### src/rtl/crossing_pkg.sv
// Phase encoding shared by crossing_scheduler and the lamp decoder downstream.
package crossing_pkg;

  localparam int PHASE_W = 2;

  typedef enum logic [PHASE_W-1:0] {
    MAIN_GO     = 2'd0,
    MAIN_CLEAR  = 2'd1,
    SERVE       = 2'd2,
    SERVE_CLEAR = 2'd3
  } phase_t;

endpackage

### src/rtl/crossing_scheduler_rr_pick.sv
// Combinational round-robin picker; with ARB_PREEMPT_EN the top requester is an
// absolute-priority emergency input outside the rotation.
module rr_pick #(
  parameter int N_REQ = 4,
  parameter int IW    = $clog2(N_REQ)
) (
  input  logic [N_REQ-1:0] pend,
  input  logic [IW-1:0]    last,
  output logic [N_REQ-1:0] onehot,
  output logic [IW-1:0]    idx,
  output logic             valid
);

`ifdef ARB_PREEMPT_EN
  localparam int RR_N = N_REQ - 1;
`else
  localparam int RR_N = N_REQ;
`endif

  localparam logic [N_REQ-1:0] ONE = N_REQ'(1);

  logic [IW-1:0] idx_s;
  logic          valid_s;
  int            cand_s;

  // Scan farthest-first from last so the nearest pending hit overwrites the rest
  always_comb begin
    idx_s   = '0;
    valid_s = 1'b0;
    cand_s  = 0;
    for (int k = RR_N; k >= 1; k--) begin
      cand_s  = (int'(last) + k) % RR_N;
      valid_s = valid_s | pend[IW'(cand_s)];
      idx_s   = pend[IW'(cand_s)] ? IW'(cand_s) : idx_s;
    end
`ifdef ARB_PREEMPT_EN
    valid_s = valid_s | pend[N_REQ-1];
    idx_s   = pend[N_REQ-1] ? IW'(N_REQ - 1) : idx_s;
`endif
  end

  assign idx    = idx_s;
  assign valid  = valid_s;
  assign onehot = valid_s ? (ONE << idx_s) : '0;

endmodule

### src/rtl/crossing_scheduler.sv
// Right-of-way scheduler: main road green by default, latched requests served in
// timed phases. Optional macro ARB_PREEMPT_EN enables emergency preemption.
module crossing_scheduler
  import crossing_pkg::*;
#(
  parameter int N_REQ     = 4,
  parameter int MIN_GREEN = 25,
  parameter int CLEAR_T   = 4,
  parameter int SERVE_T   = 16,
  parameter int W         = 5
) (
  input  logic               CLK,
  input  logic               RET,
  input  logic               TICK,
  input  logic [N_REQ-1:0]   REQ,
  output logic [PHASE_W-1:0] PHASE,
  output logic [N_REQ-1:0]   GNT,
  output logic [W-1:0]       T,
  output logic [N_REQ-1:0]   PEND
);

  localparam int IW = $clog2(N_REQ);

  phase_t           phase_r;
  logic [W-1:0]     t_r;
  logic [N_REQ-1:0] gnt_r;
  logic [N_REQ-1:0] pend_r;
  logic [IW-1:0]    last_r;

  logic [N_REQ-1:0] pick_onehot_s;
  logic [IW-1:0]    pick_idx_s;
  logic             pick_valid_s;
  logic [N_REQ-1:0] clr_s;
  logic             tick_dec_s;
  logic             expire_s;
  logic             go_clear_s;

  rr_pick #(.N_REQ(N_REQ), .IW(IW)) u_pick (
    .pend   (pend_r),
    .last   (last_r),
    .onehot (pick_onehot_s),
    .idx    (pick_idx_s),
    .valid  (pick_valid_s)
  );

  // Tick qualification, main-green exit condition and grant-cycle PEND clear
  always_comb begin
    tick_dec_s = TICK && (t_r != '0);
    expire_s   = TICK && (t_r == '0);
    go_clear_s = expire_s && (pend_r != '0);
`ifdef ARB_PREEMPT_EN
    go_clear_s = go_clear_s || pend_r[N_REQ-1];
`endif
    if ((phase_r == MAIN_CLEAR) && expire_s && pick_valid_s) begin
      clr_s = pick_onehot_s;
    end else begin
      clr_s = '0;
    end
  end

  // Phase FSM, countdown, grant, last-served pointer and request latch
  always_ff @(posedge CLK) begin
    if (RET) begin
      phase_r <= MAIN_GO;
      t_r     <= W'(MIN_GREEN);
      gnt_r   <= '0;
      pend_r  <= '0;
      last_r  <= IW'(N_REQ - 2);
    end else begin
      // A new REQ in the grant cycle outranks the clear
      pend_r <= (pend_r & ~clr_s) | REQ;
      if (tick_dec_s) begin
        t_r <= t_r - W'(1);
      end
      case (phase_r)
        MAIN_GO: begin
          if (go_clear_s) begin
            phase_r <= MAIN_CLEAR;
            t_r     <= W'(CLEAR_T);
          end
        end
        MAIN_CLEAR: begin
          if (expire_s) begin
            if (pick_valid_s) begin
              phase_r <= SERVE;
              t_r     <= W'(SERVE_T);
              gnt_r   <= pick_onehot_s;
`ifdef ARB_PREEMPT_EN
              if (pick_idx_s != IW'(N_REQ - 1)) begin
                last_r <= pick_idx_s;
              end
`else
              last_r  <= pick_idx_s;
`endif
            end else begin
              phase_r <= MAIN_GO;
              t_r     <= W'(MIN_GREEN);
            end
          end
        end
        SERVE: begin
          if (expire_s) begin
            phase_r <= SERVE_CLEAR;
            t_r     <= W'(CLEAR_T);
            gnt_r   <= '0;
          end
        end
        SERVE_CLEAR: begin
          if (expire_s) begin
            phase_r <= MAIN_GO;
            t_r     <= W'(MIN_GREEN);
          end
        end
        default: begin
          phase_r <= MAIN_GO;
          t_r     <= W'(MIN_GREEN);
          gnt_r   <= '0;
        end
      endcase
    end
  end

  assign PHASE = phase_r;
  assign GNT   = gnt_r;
  assign T     = t_r;
  assign PEND  = pend_r;

endmodule
### config.mk
export PLATFORM = ihp-sg13g2
export DESIGN_NAME = crossing_scheduler
export DESIGN_NICKNAME = d
export VERILOG_FILES = /design/src/rtl/crossing_pkg.sv /design/src/rtl/crossing_scheduler_rr_pick.sv /design/src/rtl/crossing_scheduler.sv
export SDC_FILE = /design/constraint.sdc
export NUM_CORES = 1
export LEC_CHECK = 0
export ABC_AREA = 1
export BUFFER_PORTS_ARGS = -buffer_cell sg13g2_buf_2
export CAP_MARGIN = 15
export CORE_AREA = 20 20 83 86
export CTS_CLUSTER_SIZE = 8
export DETAILED_ROUTE_END_ITERATION = 7
export DIE_AREA = 0 0 103 106
export GPL_ROUTABILITY_DRIVEN = 0
export GPL_TIMING_DRIVEN = 1
export PLACE_DENSITY = 0.74
export SLEW_MARGIN = 0
export SYNTH_ARGS = -nofsm -noshare
export SYNTH_HDL_FRONTEND = slang
export SYNTH_SLANG_ARGS = --single-unit
export TNS_END_PERCENT = 50
### constraint.sdc
create_clock -name CLK -period 2.5 [get_ports CLK]
set_input_delay 0.625 -clock CLK [delete_from_list [all_inputs] [get_ports CLK]]
set_output_delay 0.625 -clock CLK [all_outputs]
set_load 0.02 [all_outputs]
==> key figures, run 1 <==
Run status
  – Outcome: complete, no violations

Pwr
  – Seq pwr share: 0.704
  – Clock network power share: 0.185
  – Int Power: around 440 uW
  – Worst VDD drop: 4340 uV
  – Sw Share: 0.193
  – Gate power share: 0.111
  – Tot Pwr: 551 uW
  – PwrDens: ~270 nW/um^2
  – Net load switching power: 106 uW
  – Leak: between 100 and 150 nW

Floorplanning
  – Initial Util: 0.457
  – Die Area: about 11000 sq um
  – Die Span X: approximately 100 um
  – Tap cells: 0
  – I/O pin cnt: 22
  – Core footprint: between 3000 and 4000 sq um
  – Num rows: 16
  – Die Y: about 110 um

Timing
  – Worst Tran Pin Value: approximately 0.22 ns
  – Worst hold slack: about 0.32 ns
  – Final setup fails: 0
  – Layout Skew: approximately 0.0086 ns
  – Tcrit/Tclk final: 0.576
  – Pins over their fanout limit: 0
  – F_max: approximately 700 MHz
  – Fin. max-slew vios: 0
  – Final min period: ~1.4 ns
  – Relative slew margins: 0.914
  – Fin Setup TNS: 0 ns
  – RSZ-0062 raised after global routing: no
  – Fin. Hold Viols: 0

Routing
  – Initial drt markers: 46
  – Vias: 883
  – Via density per instance: around 5.3
  – Routed Antenna Nets: 0
  – Pre-Repair DR Iteration Count: 4
  – WL/cell: between 15 and 20 um
  – DRC Markers: 0
  – Routed wire length: around 3100 um

Clocking
  – Num CTS Buffers: 5
  – H-tree levels: 2
  – Clock latency on the worst-skew pair: around 0.19 ns
  – Clock buffer depth: 2
  – Total of cells resized after clock tree synthesis: 0
  – Clock root cell: buf_2
  – CTS tree: done
  – Cts hold-fix bufs: 0
  – Post-CTS Repair Setup Buffers: 0
  – Clock sinks: 17
  – Worst-path clk slew: ~0.05 ns

Place
  – HPWL after DPL: around 2600 um
  – Inst Count DP: 160
  – I/O Buffers: 21

Final layout
  – Post-layout util: 0.550
  – N_diodes: 0
  – Filler cells: 226
  – Final non-filler cell total: around 170
  – Syn-to-layout area delta: 20.4%
  – Most frequent cells in the layout: nand2_1, buf_2, dfrbpq_1, tiehi, a21oi_1
  – Final nets: roughly 170
  – Share of layout cells above drive strength 1: 0.179
  – Commonest non-fill, non-tap cell in the layout: nand2_1

Flow run
  – Maxcap violations: 0

GRT
  – Grt ovf: 0
  – Pin count of the biggest net entering global routing: 9
  – Initial antenna violation count: 0
  – First-pass GRT wire length: 5190 um
  – Gr usage total: 0.0434
  – Vias in the first global route: around 860

Critical path
  – Startpoint types: flip-flop
  – WS Path Type: reg2reg
  – Arrival @ worst endpoint: ~1.5 ns
  – RR Startpoint: last_r[0]$_SDFFE_PP0P_
  – R2R cell count: 13
  – Critical Path Fanout Max: 7
  – Crit path from: last_r[0]$_SDFFE_PP0P_
  – Worst EP required: between 2 and 3 ns
  – Worst setup EP type: flip-flop

Min path
  – Hold WC Path Type: reg2reg
  – Hold Startpoint: GNT[3]$_SDFFE_PP0P_
  – Worst Hold Depth: 2

Synth
  – Avg Inst Size Synth: 14.0 sq um
  – Post-synthesis sequential area ratio: 0.483
  – Mapped Cells: about 120
  – Mapped cell area: ~1700 sq um
  – Synthesis-stage register bit count: 17
  – Yosys Warn Count: 1
  – Unique cell type count in the Yosys netlist: 21
==> layout make-up <==
cell class	count	area, sq um	share of cell area
Inverter	13	70.8	0.0341
Sequential cell	17	833	0.401
Timing Repair Buffer	23	205	0.0988
Clock buffer	5	45.4	0.0219
Multi-Input combinational cell	90	782	0.377
Clock inverter	3	16.3	0.00787
Tie cell	17	123	0.0594
==> metal layers <==
metal   part of all wire  up-vias  routed length [um]  track usage
Metal3              0.38       26                1170       0.0556
Metal4             0.030        0                  94            0
Metal5                 0        -                   0            0
Metal2              0.59      379                1850        0.130
Metal1                 -      478                   -            -
==> logic make-up (layout without fill, tap and decap cells) <==
family                 Yosys count  after routing  share of synthesized area
AND/OR/NAND/NOR                 62             62                      0.289
AO/OA/AOI/OAI                   25             25                      0.139
flip-flops                      17             17                      0.483
buffers and inverters           15             44                     0.0589
XOR/XNOR                         3              3                     0.0253
other                            1             17                    0.00421
==> cells in the mapped netlist <==
master     n  area [sq um]
a21o_1     2          25.4
a21oi_1   17           154
a21oi_2    1          14.5
and2_1     2          18.1
buf_1      1          7.26
buf_8      1          23.6
dfrbpq_1  17           833
inv_1     13          70.8
nand2_1   34           247
nand2b_1   1          9.07
nand3_1    7          63.5
nor2_1    11          79.8
nor2_2     1          10.9
nor2b_2    1          12.7
nor3_1     2          18.1
nor4_2     1          21.8
o21ai_1    5          45.4
or2_1      2          18.1
tiehi      1          7.26
xnor2_1    2          29.0
xor2_1     1          14.5
==> worst max-delay path, stage by stage, from the launching register on <==
cell and delay [ns]:
dfrbpq_1 0.23, buf_1 0.16, inv_1 0.09, nand2_1 0.06
nand2_1 0.08, and2_1 0.11, nor2_1 0.10, nand2_1 0.07
nand2_1 0.04, nand2_1 0.10, inv_1 0.06, nand2_1 0.08
a21oi_1 0.08, nor2_1 0.04
==> power by group through the flow <==
stage	Sequential, mW	Combinational (mW)	Clock [mW]
2_1_floorplan	0.400	0.0302	0
3_5_place_dp	0.394	0.0611	0
4_1_cts	0.388	0.0613	0.105
3_3_place_gp	0.394	0.0590	0
6_report	0.388	0.0612	0.102
5_1_grt	0.389	0.0689	0.117
==> registers in the layout (all words and copies together), names as in the netlist <==
signal / cells
T: 5
PHASE: 2
PEND: 4
GNT: 4
last_r: 2
==> stage by stage <==
| stage | setup WS, ns | instance area [sq um] |
|---|---|---|
| final | 1.06 | 2080 |
| after global routing | 0.898 | 2080 |
| after CTS | 1.08 | 2080 |
| after detailed placement | 0.945 | 2010 |
| after global placement | 1.00 | 2010 |
| after floorplan | 1.14 | 1840 |
==> worst paths after layout <==
path	endpoint	slack, ns
max	PEND[3]$_SDFF_PP0_	1.06
min	GNT[3]$_SDFFE_PP0P_	0.32
max reg2reg	PEND[3]$_SDFF_PP0_	1.06
min reg2reg	GNT[3]$_SDFFE_PP0P_	0.32
(Power assumes the default switching activity.)
==> run 2, diff against run 1 <==
Clock period 2.5 ns to 1.4 ns, I/O delays scaled along.
==> run 2 against run 1 <==
  * Sequential share of layout area shrank 0.16 points
  * Worst setup slack worse by 0.89 ns
  * Clock power is 82% higher
  * Final cell count rose by 0.60%
  * Critical endpoint unchanged
  * Largest cell class unchanged
==> key figures, run 2 (synthesis gave the netlist of run 1 again) <==
Pwr
  – Tot Pwr: 989 uW (+79%)
  – Net load switching power: 193 uW (+82%)
  – Gate power share: 0.110 (about the same)
  – Clock network power share: 0.188 (+0.003)
  – PwrDens: 473 nW/um^2 (+78%)
  – Sw Share: 0.196 (+0.00281)
  – Int Power: 795 uW (+79%)
  – Leak: 109 nW (-2.9%)
  – Seq pwr share: 0.701 (-0.003)
  – Worst VDD drop: 3890 uV (-10%)

Clocking
  – Clock sinks: 17 (unchanged)
  – Clock latency on the worst-skew pair: 0.19 ns (about the same)
  – Post-CTS Repair Setup Buffers: 0 (unchanged)
  – Clock buffer depth: 2 (unchanged)
  – CTS tree: done
  – Num CTS Buffers: 5 (unchanged)
  – H-tree levels: 2 (unchanged)
  – Clock root cell: buf_2
  – Worst-path clk slew: 0.06 ns (about the same)

GRT
  – Grt ovf: 0 (unchanged)
  – Vias in the first global route: 860 (+0.23%)
  – Initial antenna violation count: 0 (unchanged)
  – First-pass GRT wire length: 5070 um (-2.4%)
  – Pin count of the biggest net entering global routing: 9 (unchanged)
  – Gr usage total: 0.0432 (-0.000289)

Critical path
  – RR Startpoint: last_r[0]$_SDFFE_PP0P_
  – Reg2reg setup slack: 0.17 ns (-0.89 ns)
  – Critical Path Fanout Max: 7 (unchanged)
  – Startpoint types: flip-flop
  – WS Path Type: reg2reg
  – Arrival @ worst endpoint: 1.30 ns (-0.20 ns)
  – Worst EP required: 1.47 ns (-1.09 ns)
  – Worst R2R End: PEND[3]$_SDFF_PP0_
  – Worst setup EP type: flip-flop
  – R2R cell count: 12 (-1)

Routing
  – WL/cell: 18.5 um (-0.27%)
  – Pre-Repair DR Iteration Count: 4 (unchanged)
  – Via density per instance: 5.24 (-0.25%)
  – Vias: 886 (+0.34%)
  – Initial drt markers: 37 (-20%)
  – Routed Antenna Nets: 0 (unchanged)
  – Routed wire length: 3130 um (+0.32%)
  – DRC Markers: 0 (unchanged)

Timing
  – Worst hold slack: 0.310 ns (-0.00658 ns)
  – Final setup fails: 0 (unchanged)
  – Final min period: 1.23 ns (-0.210 ns)
  – Layout Skew: 0.00630 ns (-0.00229 ns)
  – Fin. Hold Viols: 0 (unchanged)
  – Fin Setup TNS: 0 ns (unchanged)
  – Fin. max-slew vios: 0 (unchanged)
  – Final setup margin: 0.171 ns (-0.890 ns)
  – Relative slew margins: 0.934 (+0.0202)
  – RSZ-0062 raised after global routing: no
  – Worst Tran Pin Value: 0.165 ns (-0.0507 ns)
  – F_max: 814 MHz (+17%)
  – Pins over their fanout limit: 0 (unchanged)
  – Tcrit/Tclk final: 0.878 (+0.302)

Final layout
  – Share of layout cells above drive strength 1: 0.189 (+0.0108)
  – Post-layout util: 0.553 (+0.00336)
  – Largest register FFs: 5 (unchanged)
  – Most frequent cells in the layout: nand2_1, buf_2, tiehi, a21oi_1
  – Filler cells: 229 (+1.3%)
  – Syn-to-layout area delta: 21.2%
  – Commonest non-fill, non-tap cell in the layout: nand2_1
  – N_diodes: 0 (unchanged)
  – Design area: 2090 sq um (+0.61%)
  – Final nets: 175 (+0.57%)
  – Final non-filler cell total: 169 (+0.60%)

Floorplanning
  – Tap cells: 0 (unchanged)
  – Die Span X: 103 um (unchanged)
  – Num rows: 16 (unchanged)
  – Initial Util: 0.457 (unchanged)
  – Die Area: 10900 sq um (unchanged)
  – Core footprint: 3770 sq um (unchanged)
  – Die Y: 106 um (unchanged)
  – I/O pin cnt: 22 (unchanged)

Place
  – HPWL after DPL: 2660 um (+1.5%)
  – DP Area: 2020 sq um (+0.36%)
  – I/O Buffers: 21 (unchanged)
  – Inst Count DP: 161 (+0.63%)
  – Setup Slack @ Placement: 0.0964 ns (-0.848 ns)

Min path
  – Hold Startpoint: GNT[3]$_SDFFE_PP0P_
  – Hold WC Path Type: reg2reg
  – Worst Hold Depth: 2 (unchanged)
  – Hold endpoint: GNT[3]$_SDFFE_PP0P_

Run status
  – Outcome: complete, no violations

Flow run
  – Maxcap violations: 0 (unchanged)
==> run 2: worst max-delay path by stage <==
| stage | start | to | slack [ns] | depth (start not counted) |
|---|---|---|---|---|
| floorplan | T[2]$_SDFF_PP0_ | PEND[0]$_SDFF_PP0_ | 0.22 | 7 |
| finish | last_r[0]$_SDFFE_PP0P_ | PEND[3]$_SDFF_PP0_ | 0.17 | 12 |
| global placement | last_r[0]$_SDFFE_PP0P_ | PEND[3]$_SDFF_PP0_ | 0.19 | 12 |
| CTS | last_r[0]$_SDFFE_PP0P_ | PEND[3]$_SDFF_PP0_ | 0.08 | 12 |
| detailed placement | last_r[0]$_SDFFE_PP0P_ | PEND[3]$_SDFF_PP0_ | 0.1 | 12 |
| global route | last_r[0]$_SDFFE_PP0P_ | PEND[3]$_SDFF_PP0_ | 0.02 | 12 |
==> run 2: what timing repair did <==
| item | in CTS | in global routing |
|---|---|---|
| gates resized for setup | 0 | 2 |
| hold buffers | 0 | 0 |
| endpoints found under the setup margin | 0 | 7 |
==> run 2: power groups by stage <==
stage	sequential [mW]	combinational [mW]	clock [mW]
3_3_place_gp	0.702	0.105	0
2_1_floorplan	0.715	0.0539	0
4_1_cts	0.693	0.109	0.190
5_1_grt	0.696	0.122	0.207
6_report	0.693	0.109	0.186
3_5_place_dp	0.703	0.109	0
==> run 2: worst max-delay path, cell delays in order (launching register included) <==
cell and delay (ns):
dfrbpq_2 0.23, inv_1 0.08, nand2_1 0.06, nand2_1 0.08
and2_1 0.10, nor2_1 0.09, nand2_1 0.07, nand2_1 0.04
nand2_2 0.07, inv_1 0.06, nand2_1 0.09, a21oi_1 0.09
nor2_1 0.04
==> run 2: final cells by class <==
| type | count | area (sq um) | area share |
|---|---|---|---|
| clock buffer | 5 | 45.4 | 0.0217 |
| timing repair buffer | 24 | 212 | 0.102 |
| sequential | 17 | 835 | 0.400 |
| tie | 17 | 123 | 0.0591 |
| inverter | 13 | 70.8 | 0.0339 |
| clock inverter | 3 | 16.3 | 0.00782 |
| multi-input combinational | 90 | 786 | 0.376 |
==> run 2: per-layer routing <==
layer | up-vias | share of wire | wire (um) | GRT usage
Metal1 | 481 | - | - | -
Metal2 | 383 | 0.61 | 1900 | 0.126
Metal3 | 22 | 0.37 | 1150 | 0.0569
Metal5 | - | 0 | 0 | 0
Metal4 | 0 | 0.028 | 88 | 0
==> run 3, diff against run 2 <==
Settings changed: CTS_BUF_LIST from default to sg13g2_buf_16.
==> run 3 against run 2 <==
  * Via count rose by 0.68%
  * Power is 52% higher
  * Highest routed layer unchanged
  * Largest cell class unchanged
  * Non-clock buffer count stayed put
  * Hold slack worse by 0.010 ns
  * Combinational power about the same
==> key figures, run 3 (synthesis gave the netlist of run 1 again) <==
Run status
  – Outcome: complete, no violations

Floorplanning
  – Die Span X: 103 um (unchanged)
  – Num rows: 16 (unchanged)
  – Initial Util: 0.457 (unchanged)
  – Core footprint: 3770 sq um (unchanged)
  – Die Y: 106 um (unchanged)
  – Tap cells: 0 (unchanged)
  – I/O pin cnt: 22 (unchanged)
  – Die Area: 10900 sq um (unchanged)

Final layout
  – Most frequent cells in the layout: nand2_1, buf_2, tiehi, a21oi_1
  – Design area: 2270 sq um (+8.7%)
  – Final nets: 175 (unchanged)
  – Final non-filler cell total: 169 (unchanged)
  – Largest register FFs: 5 (unchanged)
  – Share of layout cells above drive strength 1: 0.189 (unchanged)
  – Post-layout util: 0.601 (+0.0481)
  – Syn-to-layout area delta: 31.7%
  – N_diodes: 0 (unchanged)
  – Commonest non-fill, non-tap cell in the layout: nand2_1
  – Filler cells: 212 (-7.4%)

Clocking
  – Clock sinks: 17 (unchanged)
  – Clock buffer depth: 2 (unchanged)
  – Clock latency on the worst-skew pair: 0.13 ns (-0.06 ns)
  – CTS tree: done
  – Worst-path clk slew: 0.02 ns (-0.04 ns)
  – Cts hold-fix bufs: 0 (unchanged)
  – H-tree levels: 2 (unchanged)
  – Num CTS Buffers: 5 (unchanged)
  – Clock root cell: buf_16

Critical path
  – WS Path Type: reg2reg
  – Startpoint types: flip-flop
  – Arrival @ worst endpoint: 1.24 ns (-0.06 ns)
  – R2R cell count: 12 (unchanged)
  – Critical Path Fanout Max: 7 (unchanged)
  – Worst setup EP type: flip-flop
  – Worst EP required: 1.41 ns (-0.06 ns)

Timing
  – Worst hold slack: 0.300 ns (-0.0102 ns)
  – F_max: 810 MHz (-0.46%)
  – Relative slew margins: 0.933 (about the same)
  – Layout Skew: 0.00104 ns (-0.00527 ns)
  – RSZ-0062 raised after global routing: no
  – Final setup margin: 0.165 ns (-0.00566 ns)
  – Fin. Hold Viols: 0 (unchanged)
  – Final min period: 1.23 ns (+0.00566 ns)
  – Final setup fails: 0 (unchanged)
  – Worst Tran Pin Value: 0.167 ns (+0.00181 ns)
  – Pins over their fanout limit: 0 (unchanged)
  – Tcrit/Tclk final: 0.882 (+0.00404)
  – Fin Setup TNS: 0 ns (unchanged)
  – Fin. max-slew vios: 0 (unchanged)

Routing
  – Vias: 892 (+0.68%)
  – DRC Markers: 0 (unchanged)
  – Routed wl Metal3: 1140 um (-0.61%)
  – WL Metal4: 51 um (-42%)
  – WL/cell: 18.8 um (+1.4%)
  – Routed length on Metal2: 1980 um (+4.6%)
  – Initial drt markers: 46 (+24%)
  – Pre-Repair DR Iteration Count: 4 (unchanged)
  – Routed wire length: 3170 um (+1.4%)
  – Routed Antenna Nets: 0 (unchanged)
  – Via density per instance: 5.28 (+0.68%)

Pwr
  – Tot Pwr: 1.51 mW (+52%)
  – Worst VDD drop: 5760 uV (+48%)
  – PwrDens: 663 nW/um^2 (+40%)
  – Leak: 104 nW (-4.6%)

GRT
  – Pin count of the biggest net entering global routing: 9 (unchanged)
  – Vias in the first global route: 852 (-0.93%)
  – Gr usage total: 0.0433 (+0.0000963)
  – Grt ovf: 0 (unchanged)
  – First-pass GRT wire length: 5120 um (+1.0%)
  – Initial antenna violation count: 0 (unchanged)

Min path
  – Worst Hold Depth: 2 (unchanged)
  – Hold WC Path Type: reg2reg

Place
  – DP Area: 2020 sq um (unchanged)
  – I/O Buffers: 21 (unchanged)
  – Setup Slack @ Placement: 0.0964 ns (unchanged)
  – Inst Count DP: 161 (unchanged)
  – HPWL after DPL: 2660 um (unchanged)

Flow run
  – Maxcap violations: 0 (unchanged)
==> run 3: changes by cell type in the layout (fill, tap and decap cells not counted) <==
cell    previous run  this run
buf_16             0         5
buf_2             26        21
==> run 3: metal layers <==
layer / vias up / GRT usage / part of all wire
Metal1: 484 / - / -
Metal2: 392 / 0.130 / 0.62
Metal3: 16 / 0.0550 / 0.36
Metal4: 0 / 0 / 0.016
Metal5: - / 0 / 0
==> run 3: worst paths after layout <==
path,endpoint,start,slack [ns]
setup reg to reg,PEND[3]$_SDFF_PP0_,last_r[0]$_SDFFE_PP0P_,0.17
hold / removal,GNT[3]$_SDFFE_PP0P_,GNT[3]$_SDFFE_PP0P_,0.30
setup / recovery,PEND[3]$_SDFF_PP0_,last_r[0]$_SDFFE_PP0P_,0.17
hold reg to reg,GNT[3]$_SDFFE_PP0P_,GNT[3]$_SDFFE_PP0P_,0.30
==> run 3: worst max-delay path: stages (launching register included) <==
cell	delay [ns]
dfrbpq_2	0.22
inv_1	0.08
nand2_1	0.06
nand2_1	0.09
and2_1	0.10
nor2_1	0.09
nand2_1	0.07
nand2_1	0.04
nand2_2	0.07
inv_1	0.06
nand2_1	0.09
a21oi_1	0.09
nor2_1	0.04
==> run 3: cell type report <==
| type | instances | area [sq um] | area share |
|---|---|---|---|
| flip-flops and latches | 17 | 835 | 0.368 |
| multi-input cells | 90 | 786 | 0.346 |
| clock buffers | 5 | 227 | 0.0999 |
| tie cells | 17 | 123 | 0.0544 |
| clock inverters | 3 | 16.3 | 0.00719 |
| inverters | 13 | 70.8 | 0.0312 |
| repair buffers | 24 | 212 | 0.0935 |
==> run 3: repair_timing <==
action                                 in CTS  in global routing
setup buffers                               0                  0
setup endpoints to repair                   0                  7
gates resized for setup                     0                  2
endpoints found under the hold margin       0                  0
==> run 3: where the power goes <==
part	internal, mW	total (mW)	switching, mW
Sequential	0.681	0.699	0.0188
Combinational	0.0428	0.109	0.0665
Clock	0.525	0.697	0.171
